### src/rtl/multiplexer_binary_pipelined_pkg.sv
// Shared constants and elaboration helpers for the pipelined binary multiplexer.
// Optional error counter width lives here (feature macro: MULTIPLEXER_BINARY_PIPELINED_ERROR_COUNT_EN).
package multiplexer_pkg;

  localparam int ERR_COUNT_WIDTH = 16;

  function automatic int clog2(input int value);
    int result;
    result = 0;
    while ((1 << result) < value) begin
      result++;
    end
    return result;
  endfunction

  // Each stage carries the selected word plus its out-of-range flag.
  function automatic int payload_width(input int word_width);
    return word_width + 1;
  endfunction

endpackage

### src/rtl/multiplexer_binary_pipelined_if.sv
// Producer/consumer bus of the pipelined binary multiplexer.
// master = the side driving words and consuming results; slave = the multiplexer.
interface multiplexer_binary_pipelined_if #(
  parameter int WORD_WIDTH  = 8,
  parameter int INPUT_COUNT = 5,
  parameter int ADDR_WIDTH  = 3
) ();

  localparam int TOTAL_WIDTH = WORD_WIDTH * INPUT_COUNT;

  logic                   in_valid;
  logic                   in_ready;
  logic [ADDR_WIDTH-1:0]  selector;
  logic [TOTAL_WIDTH-1:0] words_in;
  logic                   out_valid;
  logic                   out_ready;
  logic [WORD_WIDTH-1:0]  word_out;
  logic                   out_of_range;

  modport master (
    output in_valid, selector, words_in, out_ready,
    input  in_ready, out_valid, word_out, out_of_range
  );

  modport slave (
    input  in_valid, selector, words_in, out_ready,
    output in_ready, out_valid, word_out, out_of_range
  );

endinterface

### src/rtl/multiplexer_binary_pipelined_pipeline_handshake_stage.sv
// Single valid/ready register stage; accepts when empty or when downstream drains it this cycle.
module pipeline_handshake_stage #(
  parameter int PAYLOAD_WIDTH = 9
) (
  input  logic                     clock,
  input  logic                     clear_n,
  input  logic                     in_valid,
  output logic                     in_ready,
  input  logic [PAYLOAD_WIDTH-1:0] in_data,
  output logic                     out_valid,
  input  logic                     out_ready,
  output logic [PAYLOAD_WIDTH-1:0] out_data
);

  logic                     valid_q, valid_d;
  logic [PAYLOAD_WIDTH-1:0] data_q, data_d;

  assign in_ready = !valid_q || out_ready;

  always_comb begin
    valid_d = valid_q;
    data_d  = data_q;
    if (in_ready) begin
      valid_d = in_valid;
      if (in_valid) begin
        data_d = in_data;
      end
    end
  end

  always_ff @(posedge clock) begin
    if (!clear_n) begin
      valid_q <= 1'b0;
      data_q  <= '0;
    end else begin
      valid_q <= valid_d;
      data_q  <= data_d;
    end
  end

  assign out_valid = valid_q;
  assign out_data  = data_q;

endmodule

### src/rtl/multiplexer_binary_pipelined.sv
// Binary-selected N:1 word multiplexer feeding a PIPE_DEPTH-stage valid/ready pipeline.
// Optional saturating out-of-range counter: MULTIPLEXER_BINARY_PIPELINED_ERROR_COUNT_EN.
module multiplexer_binary_pipelined
  import multiplexer_pkg::*;
#(
  parameter int WORD_WIDTH  = 8,
  parameter int INPUT_COUNT = 5,
  parameter int ADDR_WIDTH  = 3,
  parameter int PIPE_DEPTH  = 2
) (
  input logic clock,
  input logic clear_n,
  multiplexer_binary_pipelined_if.slave bus
`ifdef MULTIPLEXER_BINARY_PIPELINED_ERROR_COUNT_EN
  ,
  output logic [ERR_COUNT_WIDTH-1:0] error_count
`endif
);

  localparam int TOTAL_WIDTH   = WORD_WIDTH * INPUT_COUNT;
  localparam int PAYLOAD_WIDTH = payload_width(WORD_WIDTH);

  if (ADDR_WIDTH < clog2(INPUT_COUNT)) begin : g_bad_addr_width
    $error("ADDR_WIDTH %0d cannot index %0d inputs", ADDR_WIDTH, INPUT_COUNT);
  end
  if (PIPE_DEPTH < 1 || PIPE_DEPTH > 4) begin : g_bad_pipe_depth
    $error("PIPE_DEPTH %0d outside 1..4", PIPE_DEPTH);
  end

  logic [TOTAL_WIDTH-1:0] words_flat;
  logic [INPUT_COUNT-1:0] onehot;
  logic [WORD_WIDTH-1:0]  selected_word;
  logic                   sel_out_of_range;

  assign words_flat = bus.words_in;

  // An unmatched selector leaves onehot empty, which zeroes the word and flags it.
  always_comb begin
    onehot        = '0;
    selected_word = '0;
    for (int i = 0; i < INPUT_COUNT; i++) begin
      onehot[i]     = (bus.selector == ADDR_WIDTH'(i));
      selected_word = selected_word |
                      (words_flat[i*WORD_WIDTH +: WORD_WIDTH] & {WORD_WIDTH{onehot[i]}});
    end
    sel_out_of_range = ~|onehot;
  end

  logic                     stg_valid [PIPE_DEPTH+1];
  logic                     stg_ready [PIPE_DEPTH+1];
  logic [PAYLOAD_WIDTH-1:0] stg_data  [PIPE_DEPTH+1];

  assign stg_valid[0]          = bus.in_valid;
  assign stg_data[0]           = {sel_out_of_range, selected_word};
  assign bus.in_ready          = stg_ready[0];
  assign stg_ready[PIPE_DEPTH] = bus.out_ready;

  for (genvar k = 0; k < PIPE_DEPTH; k++) begin : g_stage
    pipeline_handshake_stage #(
      .PAYLOAD_WIDTH(PAYLOAD_WIDTH)
    ) u_stage (
      .clock    (clock),
      .clear_n  (clear_n),
      .in_valid (stg_valid[k]),
      .in_ready (stg_ready[k]),
      .in_data  (stg_data[k]),
      .out_valid(stg_valid[k+1]),
      .out_ready(stg_ready[k+1]),
      .out_data (stg_data[k+1])
    );
  end

  assign bus.out_valid                   = stg_valid[PIPE_DEPTH];
  assign {bus.out_of_range, bus.word_out} = stg_data[PIPE_DEPTH];

`ifdef MULTIPLEXER_BINARY_PIPELINED_ERROR_COUNT_EN
  logic [ERR_COUNT_WIDTH-1:0] error_count_q, error_count_d;

  always_comb begin
    error_count_d = error_count_q;
    if (bus.in_valid && stg_ready[0] && sel_out_of_range && (error_count_q != '1)) begin
      error_count_d = error_count_q + 1'b1;
    end
  end

  always_ff @(posedge clock) begin
    if (!clear_n) begin
      error_count_q <= '0;
    end else begin
      error_count_q <= error_count_d;
    end
  end

  assign error_count = error_count_q;
`endif

endmodule

### src/flat_wrapper.sv
// flat-port wrapper written by rule: the top's interface ports become plain ports
module multiplexer_binary_pipelined_flat import multiplexer_pkg::*;
#(
  parameter int WORD_WIDTH  = 8,
  parameter int INPUT_COUNT = 5,
  parameter int ADDR_WIDTH  = 3,
  parameter int PIPE_DEPTH  = 2
)
  (clock, clear_n, bus_in_valid, bus_selector, bus_words_in, bus_out_ready, bus_in_ready, bus_out_valid, bus_word_out, bus_out_of_range);
  multiplexer_binary_pipelined_if #(.WORD_WIDTH(WORD_WIDTH), .INPUT_COUNT(INPUT_COUNT), .ADDR_WIDTH(ADDR_WIDTH)) bus_i ();
  input logic clock;
  input logic clear_n;
  input wire logic [$bits(bus_i.in_valid)-1:0] bus_in_valid;
  input wire logic [$bits(bus_i.selector)-1:0] bus_selector;
  input wire logic [$bits(bus_i.words_in)-1:0] bus_words_in;
  input wire logic [$bits(bus_i.out_ready)-1:0] bus_out_ready;
  output wire logic [$bits(bus_i.in_ready)-1:0] bus_in_ready;
  output wire logic [$bits(bus_i.out_valid)-1:0] bus_out_valid;
  output wire logic [$bits(bus_i.word_out)-1:0] bus_word_out;
  output wire logic [$bits(bus_i.out_of_range)-1:0] bus_out_of_range;
  assign bus_i.in_valid = bus_in_valid;
  assign bus_i.selector = bus_selector;
  assign bus_i.words_in = bus_words_in;
  assign bus_i.out_ready = bus_out_ready;
  assign bus_in_ready = bus_i.in_ready;
  assign bus_out_valid = bus_i.out_valid;
  assign bus_word_out = bus_i.word_out;
  assign bus_out_of_range = bus_i.out_of_range;
  multiplexer_binary_pipelined #(.WORD_WIDTH(WORD_WIDTH), .INPUT_COUNT(INPUT_COUNT), .ADDR_WIDTH(ADDR_WIDTH), .PIPE_DEPTH(PIPE_DEPTH)) u_core (.clock(clock), .clear_n(clear_n), .bus(bus_i));
endmodule
### config.mk
export PLATFORM = ihp-sg13g2
export DESIGN_NAME = multiplexer_binary_pipelined_flat
export DESIGN_NICKNAME = d
export VERILOG_FILES = /design/src/rtl/multiplexer_binary_pipelined_pkg.sv /design/src/rtl/multiplexer_binary_pipelined_if.sv /design/src/rtl/multiplexer_binary_pipelined_pipeline_handshake_stage.sv /design/src/rtl/multiplexer_binary_pipelined.sv /design/src/flat_wrapper.sv
export SDC_FILE = /design/constraint.sdc
export NUM_CORES = 1
export LEC_CHECK = 0
export BUFFER_PORTS_ARGS = -buffer_cell sg13g2_buf_2
export CELL_PAD_IN_SITES_DETAIL_PLACEMENT = 1
export CELL_PAD_IN_SITES_GLOBAL_PLACEMENT = 1
export CORE_ASPECT_RATIO = 1.1
export CORE_UTILIZATION = 40
export DETAILED_ROUTE_END_ITERATION = 7
export PLACE_DENSITY = 0.83
export SLEW_MARGIN = 5
export SYNTH_ARGS = -nofsm -noshare
export SYNTH_HDL_FRONTEND = slang
export SYNTH_SLANG_ARGS = --single-unit
### constraint.sdc
create_clock -name clock -period 1.5 [get_ports clock]
set_clock_uncertainty 0.05 [all_clocks]
set_input_delay 0.3 -clock clock [delete_from_list [all_inputs] [get_ports clock]]
set_output_delay 0.3 -clock clock [all_outputs]
set_load 0.02 [all_outputs]
==> metrics.txt, run 1 <==
status finished clean; post-synth top area share 0.445; Die Wd ~110 um; Clock power frac 0.200; sequential share of power 0.657; crit path launch type flip-flop; half-perimeter wire length after detailed placement between 4000 and 5000 um; CP Data Arrival Time between 1 and 1.5 ns; hold-fix buffers at CTS 0; I/O Buffers between 50 and 60; Initial DRC Count 47; clk root buf buf_4; Clock Pin Slew Worst Setup and Hold Paths around 0.040 ns; Crit Path Class reg2reg; FF/Latch Area a little under 1000 sq um; Leak 143 nW; #FFs+latches synth 20; antenna viol nets, final 0; crit share post-route 0.764; Req. time, crit path approximately 1.5 ns; NumNets Final approximately 260; via count ~1100; Period minus WS final 1.15 ns; largest net degree at the start of global routing 9; cells along the critical path nor2b_1 > nand2b_1 > buf_1 > mux2_1 > and2_1; routed vias/inst between 5 and 6; CTS buffer count 5; share of layout cells above drive strength 1 0.302; vias in the first global route 1311; Syn Inst Count 131; Sum Neg Setup Slack 0 ns; Ys Warns 1; DR pass1 iterations 4; Combinational Power Share 0.143; Critical Path Fanout Max 6; WL per Instance 24.6 um; Fmax a little under 900 MHz; Sw Pwr 0.195 mW; postcts setup bufs 0; Ant. Diodes 0; total gr overflow 0; max-fanout violation count 0; Clock Latency Late Sink 0.19 ns; largest area contributor in the netlist dfrbpq_1; most frequent cell after synthesis mux2_1; post-CTS sizing 0; Internal Pwr Total 0.964 mW; final instance area 2920 sq um; Synth Cell Area 2200 sq um; Cell Count, Final, Fillers Out ~210; RSZ-0062 raised after global routing no; power consumption between 1 and 1.5 mW; worst rel slew slack 0.916; synth cell count leaders mux2_1 (22), a21oi_1 (20), dfrbpq_1 (20), and2_1 (15), o21ai_1 (15); Vert. Die Dim 113 um; H-tree depth 2; maximum buffer depth of the clock tree 2; final wirelength around 5200 um; Switching Share 0.168; CP max stage cell dfrbpq_1; Max IR drop VDD ~1600 uV; GRT Resource Usage Total 0.0645; initial antenna violation count 0; DRC violation count after routing 0; Tightest Hold Check Type in2reg; Final Hold Viols 0; top post-synthesis cells by area dfrbpq_1 (45%), mux2_1 (18%), a21oi_1 (8.2%); synthesized area per cell 16.8 sq um; I/O pins just under 60; CTS tree built; final setup fails 0; PD cells around 400 nW/um^2; crit end category flip-flop; CTS Sinks 20; Final Wtd Congestion approximately 0.58; # Taps 0; placed cell count ~210; placed cell area approximately 2800 sq um; largest stage delay on the critical path ~0.20 ns; Initial Util 0.415; multi-input logic area around 1100 sq um; area delta synth->final 32.5%; Max Cap Violations 0; Worst-Margin Slew roughly 0.21 ns; core area 5300 sq um; main flop type after synthesis dfrbpq_1; Filler Cell Count 383; Netlist cell types 18; register area share after synthesis 0.445; Die ar. roughly 12000 sq um; first-pass GRT wire length around 8200 um; final slew viol count 0; number of placement rows 20
[per-stage QoR]
stage,hold WS [ns],util,worst slack [ns]
3_3_place_gp,0.279,0.537,0.301
3_5_place_dp,0.274,0.537,0.238
4_1_cts,0.257,0.550,0.342
2_1_floorplan,0.259,-,0.358
5_1_grt,0.251,0.550,0.268
6_report,0.259,0.550,0.354
[worst max-delay path: cells and delay by family (launching register included)]
| kind | cells | cell delay [ns] |
|---|---|---|
| DFF | 1 | 0.20 |
| muxes | 1 | 0.19 |
| and+or+nand+nor | 3 | 0.42 |
| buffers and inverters | 1 | 0.17 |
[sequential cells by signal, summed over array words and instances (netlist names)]
| name | cells |
|---|---|
| u_core.g_stage.u_stage.out_valid | 2 |
| u_core.g_stage.u_stage.out_data | 18 |
[layout by cell type (no fill, tap or decap), types with 5 or more instances in the layout]
master / netlist / final
buf_2: 4 / 58
mux2_1: 22 / 22
a21oi_1: 20 / 20
dfrbpq_1: 20 / 20
tiehi: 1 / 20
o21ai_1: 15 / 15
and2_1: 15 / 15
buf_1: 5 / 9
nand2b_1: 6 / 6
nand3b_1: 5 / 5
buf_4: 1 / 5
[power groups by stage]
| stage | clock (mW) | combinational, mW | sequential, mW |
|---|---|---|---|
| 2_1_floorplan | 0 | 0.0969 | 0.771 |
| 3_3_place_gp | 0 | 0.159 | 0.769 |
| 3_5_place_dp | 0 | 0.165 | 0.770 |
| 4_1_cts | 0.239 | 0.166 | 0.762 |
| 5_1_grt | 0.266 | 0.184 | 0.763 |
| 6_report | 0.232 | 0.166 | 0.762 |
[final cells by class]
class	count	area share
Tie cell	20	0.0498
Timing Repair Buffer	67	0.203
Sequential cell	20	0.336
Clock buffer	5	0.0249
Multi-Input combinational cell	99	0.385
Inverter	1	0.00187
[per-layer routing]
layer	vias up	wire (um)	global-route usage
Metal1	619	-	-
Metal2	465	2860	0.169
Metal3	18	2260	0.0974
Metal4	0	98	0
Metal5	-	0	0
[cell families (layout without fill, tap and decap cells)]
logic type | Yosys count | after routing | synth area share
AOI/OAI and AO/OA | 39 | 39 | 0.167
other | 1 | 20 | 0.00330
DFF | 20 | 20 | 0.445
and+or+nand+nor | 38 | 38 | 0.161
muxes | 22 | 22 | 0.181
buffers and inverters | 11 | 73 | 0.0420
[path summary, 6_finish.rpt]
check	end	cells past startpoint	slack, ns	start
worst max-delay path	u_core.g_stage[1].u_stage.out_data[3]	5	0.35	u_core.g_stage[1].u_stage.out_valid
worst min register to register	u_core.g_stage[0].u_stage.out_data[1]	2	0.28	u_core.g_stage[0].u_stage.out_data[1]
worst max register to register	u_core.g_stage[1].u_stage.out_data[3]	5	0.35	u_core.g_stage[1].u_stage.out_valid
worst min-delay path	u_core.g_stage[0].u_stage.out_valid	2	0.26	clear_n
No activity file was read; power rests on OpenSTA's default activity.
==> run 2: changes to the inputs <==
- ABC_AREA: not set -> 1
- CORE_UTILIZATION: 40 -> 36
- PLACE_DENSITY: 0.83 -> 0.77
- clock period: 1.5 -> 1.1 ns (I/O delays scaled with it)
==> metrics.txt, run 2 <==
PD cells 543 nW/um^2 (was 398 nW/um^2); Metal2 Use GR 0.146 (was 0.169); final wirelength 5250 um (was 5210 um); hold path cells 3 (was 2); I/O Buffers 57 (unchanged); postcts setup bufs 0 (unchanged); DR pass1 iterations 4 (unchanged); post-CTS sizing 0 (unchanged); most frequent cell after synthesis nand3_1 (was mux2_1); Initial DRC Count 49 (was 47); Metal4 Use GR 0 (unchanged); #FFs+latches synth 20 (unchanged); CTS Sinks 20 (unchanged); Die Wd 110 um (was 106 um); Die ar. 13000 sq um (was 11900 sq um); largest area contributor in the netlist dfrbpq_1 (unchanged); Clock Latency Late Sink 0.19 ns (about the same); half-perimeter wire length after detailed placement 4530 um (was 4520 um); number of placement rows 21 (was 20); reg2reg end u_core.g_stage[0].u_stage.out_data[2] (was u_core.g_stage[1].u_stage.out_data[3]); CTS tree built (unchanged); Fmax 1050 MHz (was 873 MHz); most frequent cells in the layout buf_2 (62), nand3_1 (33), a21oi_1 (27), nand2_1 (25) (was buf_2 (58), mux2_1 (22), a21oi_1 (20), dfrbpq_1 (20), tiehi (20)); total gr overflow 0 (unchanged); cells along the critical path nand3_1 > nand2_2 > buf_1 > nand2b_1 > nand2_1 > a21oi_1 (was nor2b_1 > nand2b_1 > buf_1 > mux2_1 > and2_1); Crit Path Class reg2reg (unchanged); hold-fix buffers at CTS 0 (unchanged); GR Util Metal3 0.0965 (was 0.0974); area delta synth->final 31.0% (was 32.5%); Leak 174 nW (was 143 nW); delay-heaviest family, CP simple AND/OR/NAND/NOR gates (unchanged); status finished clean (unchanged); CP max stage cell dfrbpq_1 (unchanged); worst rel slew slack 0.893 (was 0.916); Sum Neg Setup Slack 0 ns (unchanged); NumNets Final 299 (was 261); DRC violation count after routing 0 (unchanged); H-tree depth 2 (unchanged); Filler Cell Count 470 (was 383); Synth Cell Area 2250 sq um (was 2200 sq um); final setup fails 0 (unchanged); max reg flops 18 (unchanged); share of layout cells above drive strength 1 0.300 (was 0.302); largest stage delay on the critical path 0.21 ns (was 0.20 ns); busiest grt layer Metal2 (unchanged); most common library cell in the layout ignoring fill and taps buf_2 (unchanged); Final Hold Viols 0 (unchanged); Ant. Diodes 0 (unchanged); Syn Inst Count 164 (was 131); CP Data Arrival Time 0.97 ns (was 1.17 ns); WL per Instance 21.0 um (was 24.6 um); top post-synthesis cells by area dfrbpq_1 (43%), nand3_1 (13%), a21oi_1 (11%) (was dfrbpq_1 (45%), mux2_1 (18%), a21oi_1 (8.2%)); routed vias/inst 5.00 (was 5.20); maximum buffer depth of the clock tree 2 (unchanged); FF-to-FF path depth 6 (was 5); crit share post-route 0.870 (was 0.764); Max Cap Violations 0 (unchanged); # Taps 0 (unchanged); RSZ-0062 raised after global routing no (unchanged); vias in the first global route 1419 (was 1311); max-fanout violation count 0 (unchanged); synthesized area per cell 13.7 sq um (was 16.8 sq um); GRT Resource Usage Total 0.0590 (was 0.0645); Tightest Hold Check Type in2reg (unchanged); CP bufs+invs 1 (unchanged); Period minus WS final 0.957 ns (was 1.15 ns); I/O pins 58 (unchanged); Initial Util 0.379 (was 0.415); Netlist cell types 20 (was 18); initial antenna violation count 0 (unchanged); worst reg2reg startpoint u_core.g_stage[1].u_stage.out_valid (unchanged); antenna viol nets, final 0 (unchanged); synth cell count leaders nand3_1 (33), a21oi_1 (27), nand2_1 (25), dfrbpq_1 (20), inv_1 (13) (was mux2_1 (22), a21oi_1 (20), dfrbpq_1 (20), and2_1 (15), o21ai_1 (15)); main flop type after synthesis dfrbpq_1 (unchanged); via count 1249 (was 1102); Place WS 0.0450 ns (was 0.238 ns); R2R setup slack 0.14 ns (was 0.35 ns); hold_sp clear_n (unchanged); core area 5940 sq um (was 5300 sq um); crit path launch type flip-flop (unchanged); CTS buffer count 5 (unchanged); FF/Latch Area 980 sq um (unchanged); Max IR drop VDD 2330 uV (was 1630 uV); Critical Path Fanout Max 7 (was 6); final slew viol count 0 (unchanged); Hold Crit Endpoint u_core.g_stage[1].u_stage.out_data[3] (was u_core.g_stage[0].u_stage.out_valid); Final Wtd Congestion 0.553 (was 0.580); final core occ 0.497 (was 0.550); multi-input logic area 1050 sq um (was 1120 sq um); clk root buf buf_4 (unchanged); Vert. Die Dim 118 um (was 113 um); Req. time, crit path 1.12 ns (was 1.53 ns); post-synth top area share 0.435 (was 0.445); Clock Pin Slew Worst Setup and Hold Paths 0.04 ns (about the same); crit end category flip-flop (unchanged); Worst-Margin Slew 0.268 ns (was 0.211 ns); Ys Warns 1 (unchanged); setup ws final 0.143 ns (was 0.354 ns); register area share after synthesis 0.435 (was 0.445); largest net degree at the start of global routing 9 (unchanged); first-pass GRT wire length 8490 um (was 8190 um)
-- run 2: final cells by class --
type                            instances  share of cell area
Multi-Input combinational cell        120               0.354
Sequential cell                        20               0.332
Timing Repair Buffer                   70               0.210
Tie cell                               20              0.0492
Inverter                               15              0.0301
Clock buffer                            5              0.0246
-- run 2: kinds of logic after synthesis --
group / Yosys count / share of synthesized area
other: 1 / 0.00322
AND/OR/NAND/NOR: 82 / 0.308
flip-flops: 20 / 0.435
buffers and inverters: 23 / 0.0982
AO/OA/AOI/OAI: 38 / 0.155
-- run 2: worst register-to-register path, stage by stage (launching register included) --
cell	delay [ns]
dfrbpq_1	0.21
nand3_1	0.15
nand2_2	0.10
buf_1	0.16
nand2b_1	0.09
nand2_1	0.04
a21oi_1	0.04
-- run 2: routing by layer --
layer	part of all wire	routed length [um]
Metal4	0.0011	6
Metal3	0.47	2470
Metal2	0.53	2770
Metal5	0	0
-- run 2: worst max path at each step --
stage,from,end,slack (ns),cells past startpoint
floorplan,u_core.g_stage[1].u_stage.out_valid,u_core.g_stage[0].u_stage.out_data[8],0.06,5
global placement,bus_selector[2],u_core.g_stage[0].u_stage.out_data[2],0.1,7
detailed placement,bus_selector[2],u_core.g_stage[0].u_stage.out_data[5],0.05,7
CTS,u_core.g_stage[1].u_stage.out_valid,bus_in_ready,0.14,2
global route,u_core.g_stage[1].u_stage.out_valid,u_core.g_stage[0].u_stage.out_data[2],0.02,6
finish,u_core.g_stage[1].u_stage.out_valid,u_core.g_stage[0].u_stage.out_data[2],0.14,6
-- run 2: stage by stage --
stage	cell area, sq um	cells	power [mW]	hold slack (ns)
finish	2950	250	1.60	0.162
CTS	2950	250	1.62	0.156
detailed placement	2880	245	1.30	0.229
global placement	2880	245	1.29	0.227
floorplan	2390	183	1.20	0.217
global route	2950	250	1.68	0.169
-- run 2: power breakdown --
group / switching [mW] / internal [mW]
sequential: 0.0151 / 1.04
clock: 0.153 / 0.167
combinational: 0.125 / 0.103
total: 0.293 / 1.31
==> run 3: changes to the inputs <==
- CORE_ASPECT_RATIO: 1.1 -> not set
==> metrics.txt, run 3 (same netlist as run 2, synthesis figures left out) <==
status finished clean (unchanged); crit path launch type flip-flop (unchanged); Die ar. 13000 sq um (about the same); area delta synth->final 32.1% (was 31.0%); postcts setup bufs 0 (unchanged); cells along the critical path nand3_1 > buf_2 (was nand3_1 > nand2_2 > buf_1 > nand2b_1 > nand2_1 > a21oi_1); I/O Buffers 57 (unchanged); PD cells 538 nW/um^2 (was 543 nW/um^2); WL per Instance 20.2 um (was 21.0 um); DR pass1 iterations 4 (unchanged); max-fanout violation count 0 (unchanged); final setup fails 0 (unchanged); Filler Cell Count 461 (was 470); CTS Sinks 20 (unchanged); I/O pins 58 (unchanged); crit end category output port (was flip-flop); hold_sp bus_words_in[12] (was clear_n); hold-fix buffers at CTS 0 (unchanged); Crit Path Class reg2out (was reg2reg); routed vias/inst 5.00 (about the same); final wirelength 5070 um (was 5250 um); most common library cell in the layout ignoring fill and taps buf_2 (unchanged); Tightest Hold Check Type in2reg (unchanged); Vert. Die Dim 114 um (was 118 um); most frequent cells in the layout buf_2 (59), nand3_1 (33), a21oi_1 (27), nand2_1 (25) (was buf_2 (62), nand3_1 (33), a21oi_1 (27), nand2_1 (25)); Clock Pin Slew Worst Setup and Hold Paths 0.04 ns (about the same); Ant. Diodes 0 (unchanged); clk root buf buf_4 (unchanged); placed cell area 2900 sq um (was 2880 sq um); final instance area 2980 sq um (was 2950 sq um); largest net degree at the start of global routing 9 (unchanged); total gr overflow 0 (unchanged); largest stage delay on the critical path 0.20 ns (was 0.21 ns); antenna viol nets, final 0 (unchanged); Fmax 1080 MHz (was 1050 MHz); vias in the first global route 1414 (was 1419); Initial DRC Count 42 (was 49); Period minus WS final 0.925 ns (was 0.957 ns); hold path cells 3 (unchanged); maximum buffer depth of the clock tree 2 (unchanged); Final Wtd Congestion 0.577 (was 0.553); share of layout cells above drive strength 1 0.295 (was 0.300); NumNets Final 300 (was 299); H-tree depth 2 (unchanged); worst rel slew slack 0.884 (was 0.893); power consumption 1.60 mW (about the same); DRC violation count after routing 0 (unchanged); Leak 172 nW (was 174 nW); CP max stage cell dfrbpq_1 (unchanged); Clock Latency Late Sink 0.18 ns (was 0.19 ns); post-CTS sizing 0 (unchanged); FF-to-FF path depth 5 (was 6); R2R setup slack 0.22 ns (was 0.14 ns); initial antenna violation count 0 (unchanged); Final Hold Viols 0 (unchanged); core area 5950 sq um (was 5940 sq um); CTS buffer count 5 (unchanged); half-perimeter wire length after detailed placement 4410 um (was 4530 um); Hold Crit Endpoint u_core.g_stage[0].u_stage.out_data[4] (was u_core.g_stage[1].u_stage.out_data[3]); # Taps 0 (unchanged); Initial Util 0.379 (about the same); reg2reg end u_core.g_stage[0].u_stage.out_data[3] (was u_core.g_stage[0].u_stage.out_data[2]); Max IR drop VDD 2680 uV (was 2330 uV); CP Data Arrival Time 0.65 ns (was 0.97 ns); Worst-Margin Slew 0.292 ns (was 0.268 ns); Sum Neg Setup Slack 0 ns (unchanged); RSZ-0062 raised after global routing no (unchanged); via count 1255 (was 1249); crit share post-route 0.840 (was 0.870); Die Wd 114 um (was 110 um); Req. time, crit path 0.83 ns (was 1.12 ns); first-pass GRT wire length 7990 um (was 8490 um); worst reg2reg startpoint u_core.g_stage[1].u_stage.out_valid (unchanged); max reg flops 18 (unchanged); CTS tree built (unchanged); Max Cap Violations 0 (unchanged); number of placement rows 20 (was 21); final slew viol count 0 (unchanged); GRT Resource Usage Total 0.0561 (was 0.0590); Critical Path Fanout Max 3 (was 7)
-- run 3: cell types whose count changed in the layout (fill, tap and decap cells not counted) --
| cell | change |
|---|---|
| buf_4 | +1 |
| buf_8 | +1 |
| buf_1 | +2 |
| buf_2 | -3 |
-- run 3: routing by layer --
metal / share of wire / wire length (um) / GRT usage
Metal5: 0 / 0 / 0
Metal4: 0.0055 / 28 / 0
Metal3: 0.49 / 2470 / 0.101
Metal2: 0.51 / 2570 / 0.126
-- run 3: worst max-delay path: cells and delay by family (launching register included) --
family                 cells  cell delay [ns]
AND/OR/NAND/NOR            1             0.14
flip-flops                 1             0.20
buffers and inverters      1             0.14
-- run 3: where the power goes --
part | switching, mW | internal (mW)
Combinational | 0.124 | 0.107
Clock | 0.149 | 0.167
Sequential | 0.0140 | 1.04
Total | 0.287 | 1.32
-- run 3: area by class of cell --
class                   count  area [sq um]  area share
multi-input cells         120          1050       0.351
flip-flops and latches     20           980       0.329
repair buffers             71           646       0.217
tie cells                  20           145      0.0488
inverters                  15          88.9      0.0299
clock buffers               5          72.6      0.0244
-- run 3: worst max-delay path by stage --
stage                                             start                               endpoint  slack [ns]  cells past startpoint
detailed placement                      bus_selector[2]  u_core.g_stage[0].u_stage.out_data[5]        0.03                      6
finish              u_core.g_stage[1].u_stage.out_valid                           bus_in_ready        0.18                      2
floorplan           u_core.g_stage[1].u_stage.out_valid  u_core.g_stage[0].u_stage.out_data[8]        0.06                      5
global placement                        bus_selector[2]  u_core.g_stage[0].u_stage.out_data[4]        0.05                      6
CTS                 u_core.g_stage[1].u_stage.out_valid                           bus_in_ready        0.15                      2
global route        u_core.g_stage[1].u_stage.out_valid  u_core.g_stage[0].u_stage.out_data[2]         0.1                      5
-- run 3: per-stage QoR --
step	hold slack, ns	utilization	std cells	setup WS [ns]
floorplan	0.217	-	183	0.0642
global placement	0.227	0.488	246	0.0487
detailed placement	0.229	0.488	246	0.0317
CTS	0.186	0.500	251	0.151
global route	0.192	0.500	251	0.0982
finish	0.193	0.500	251	0.175
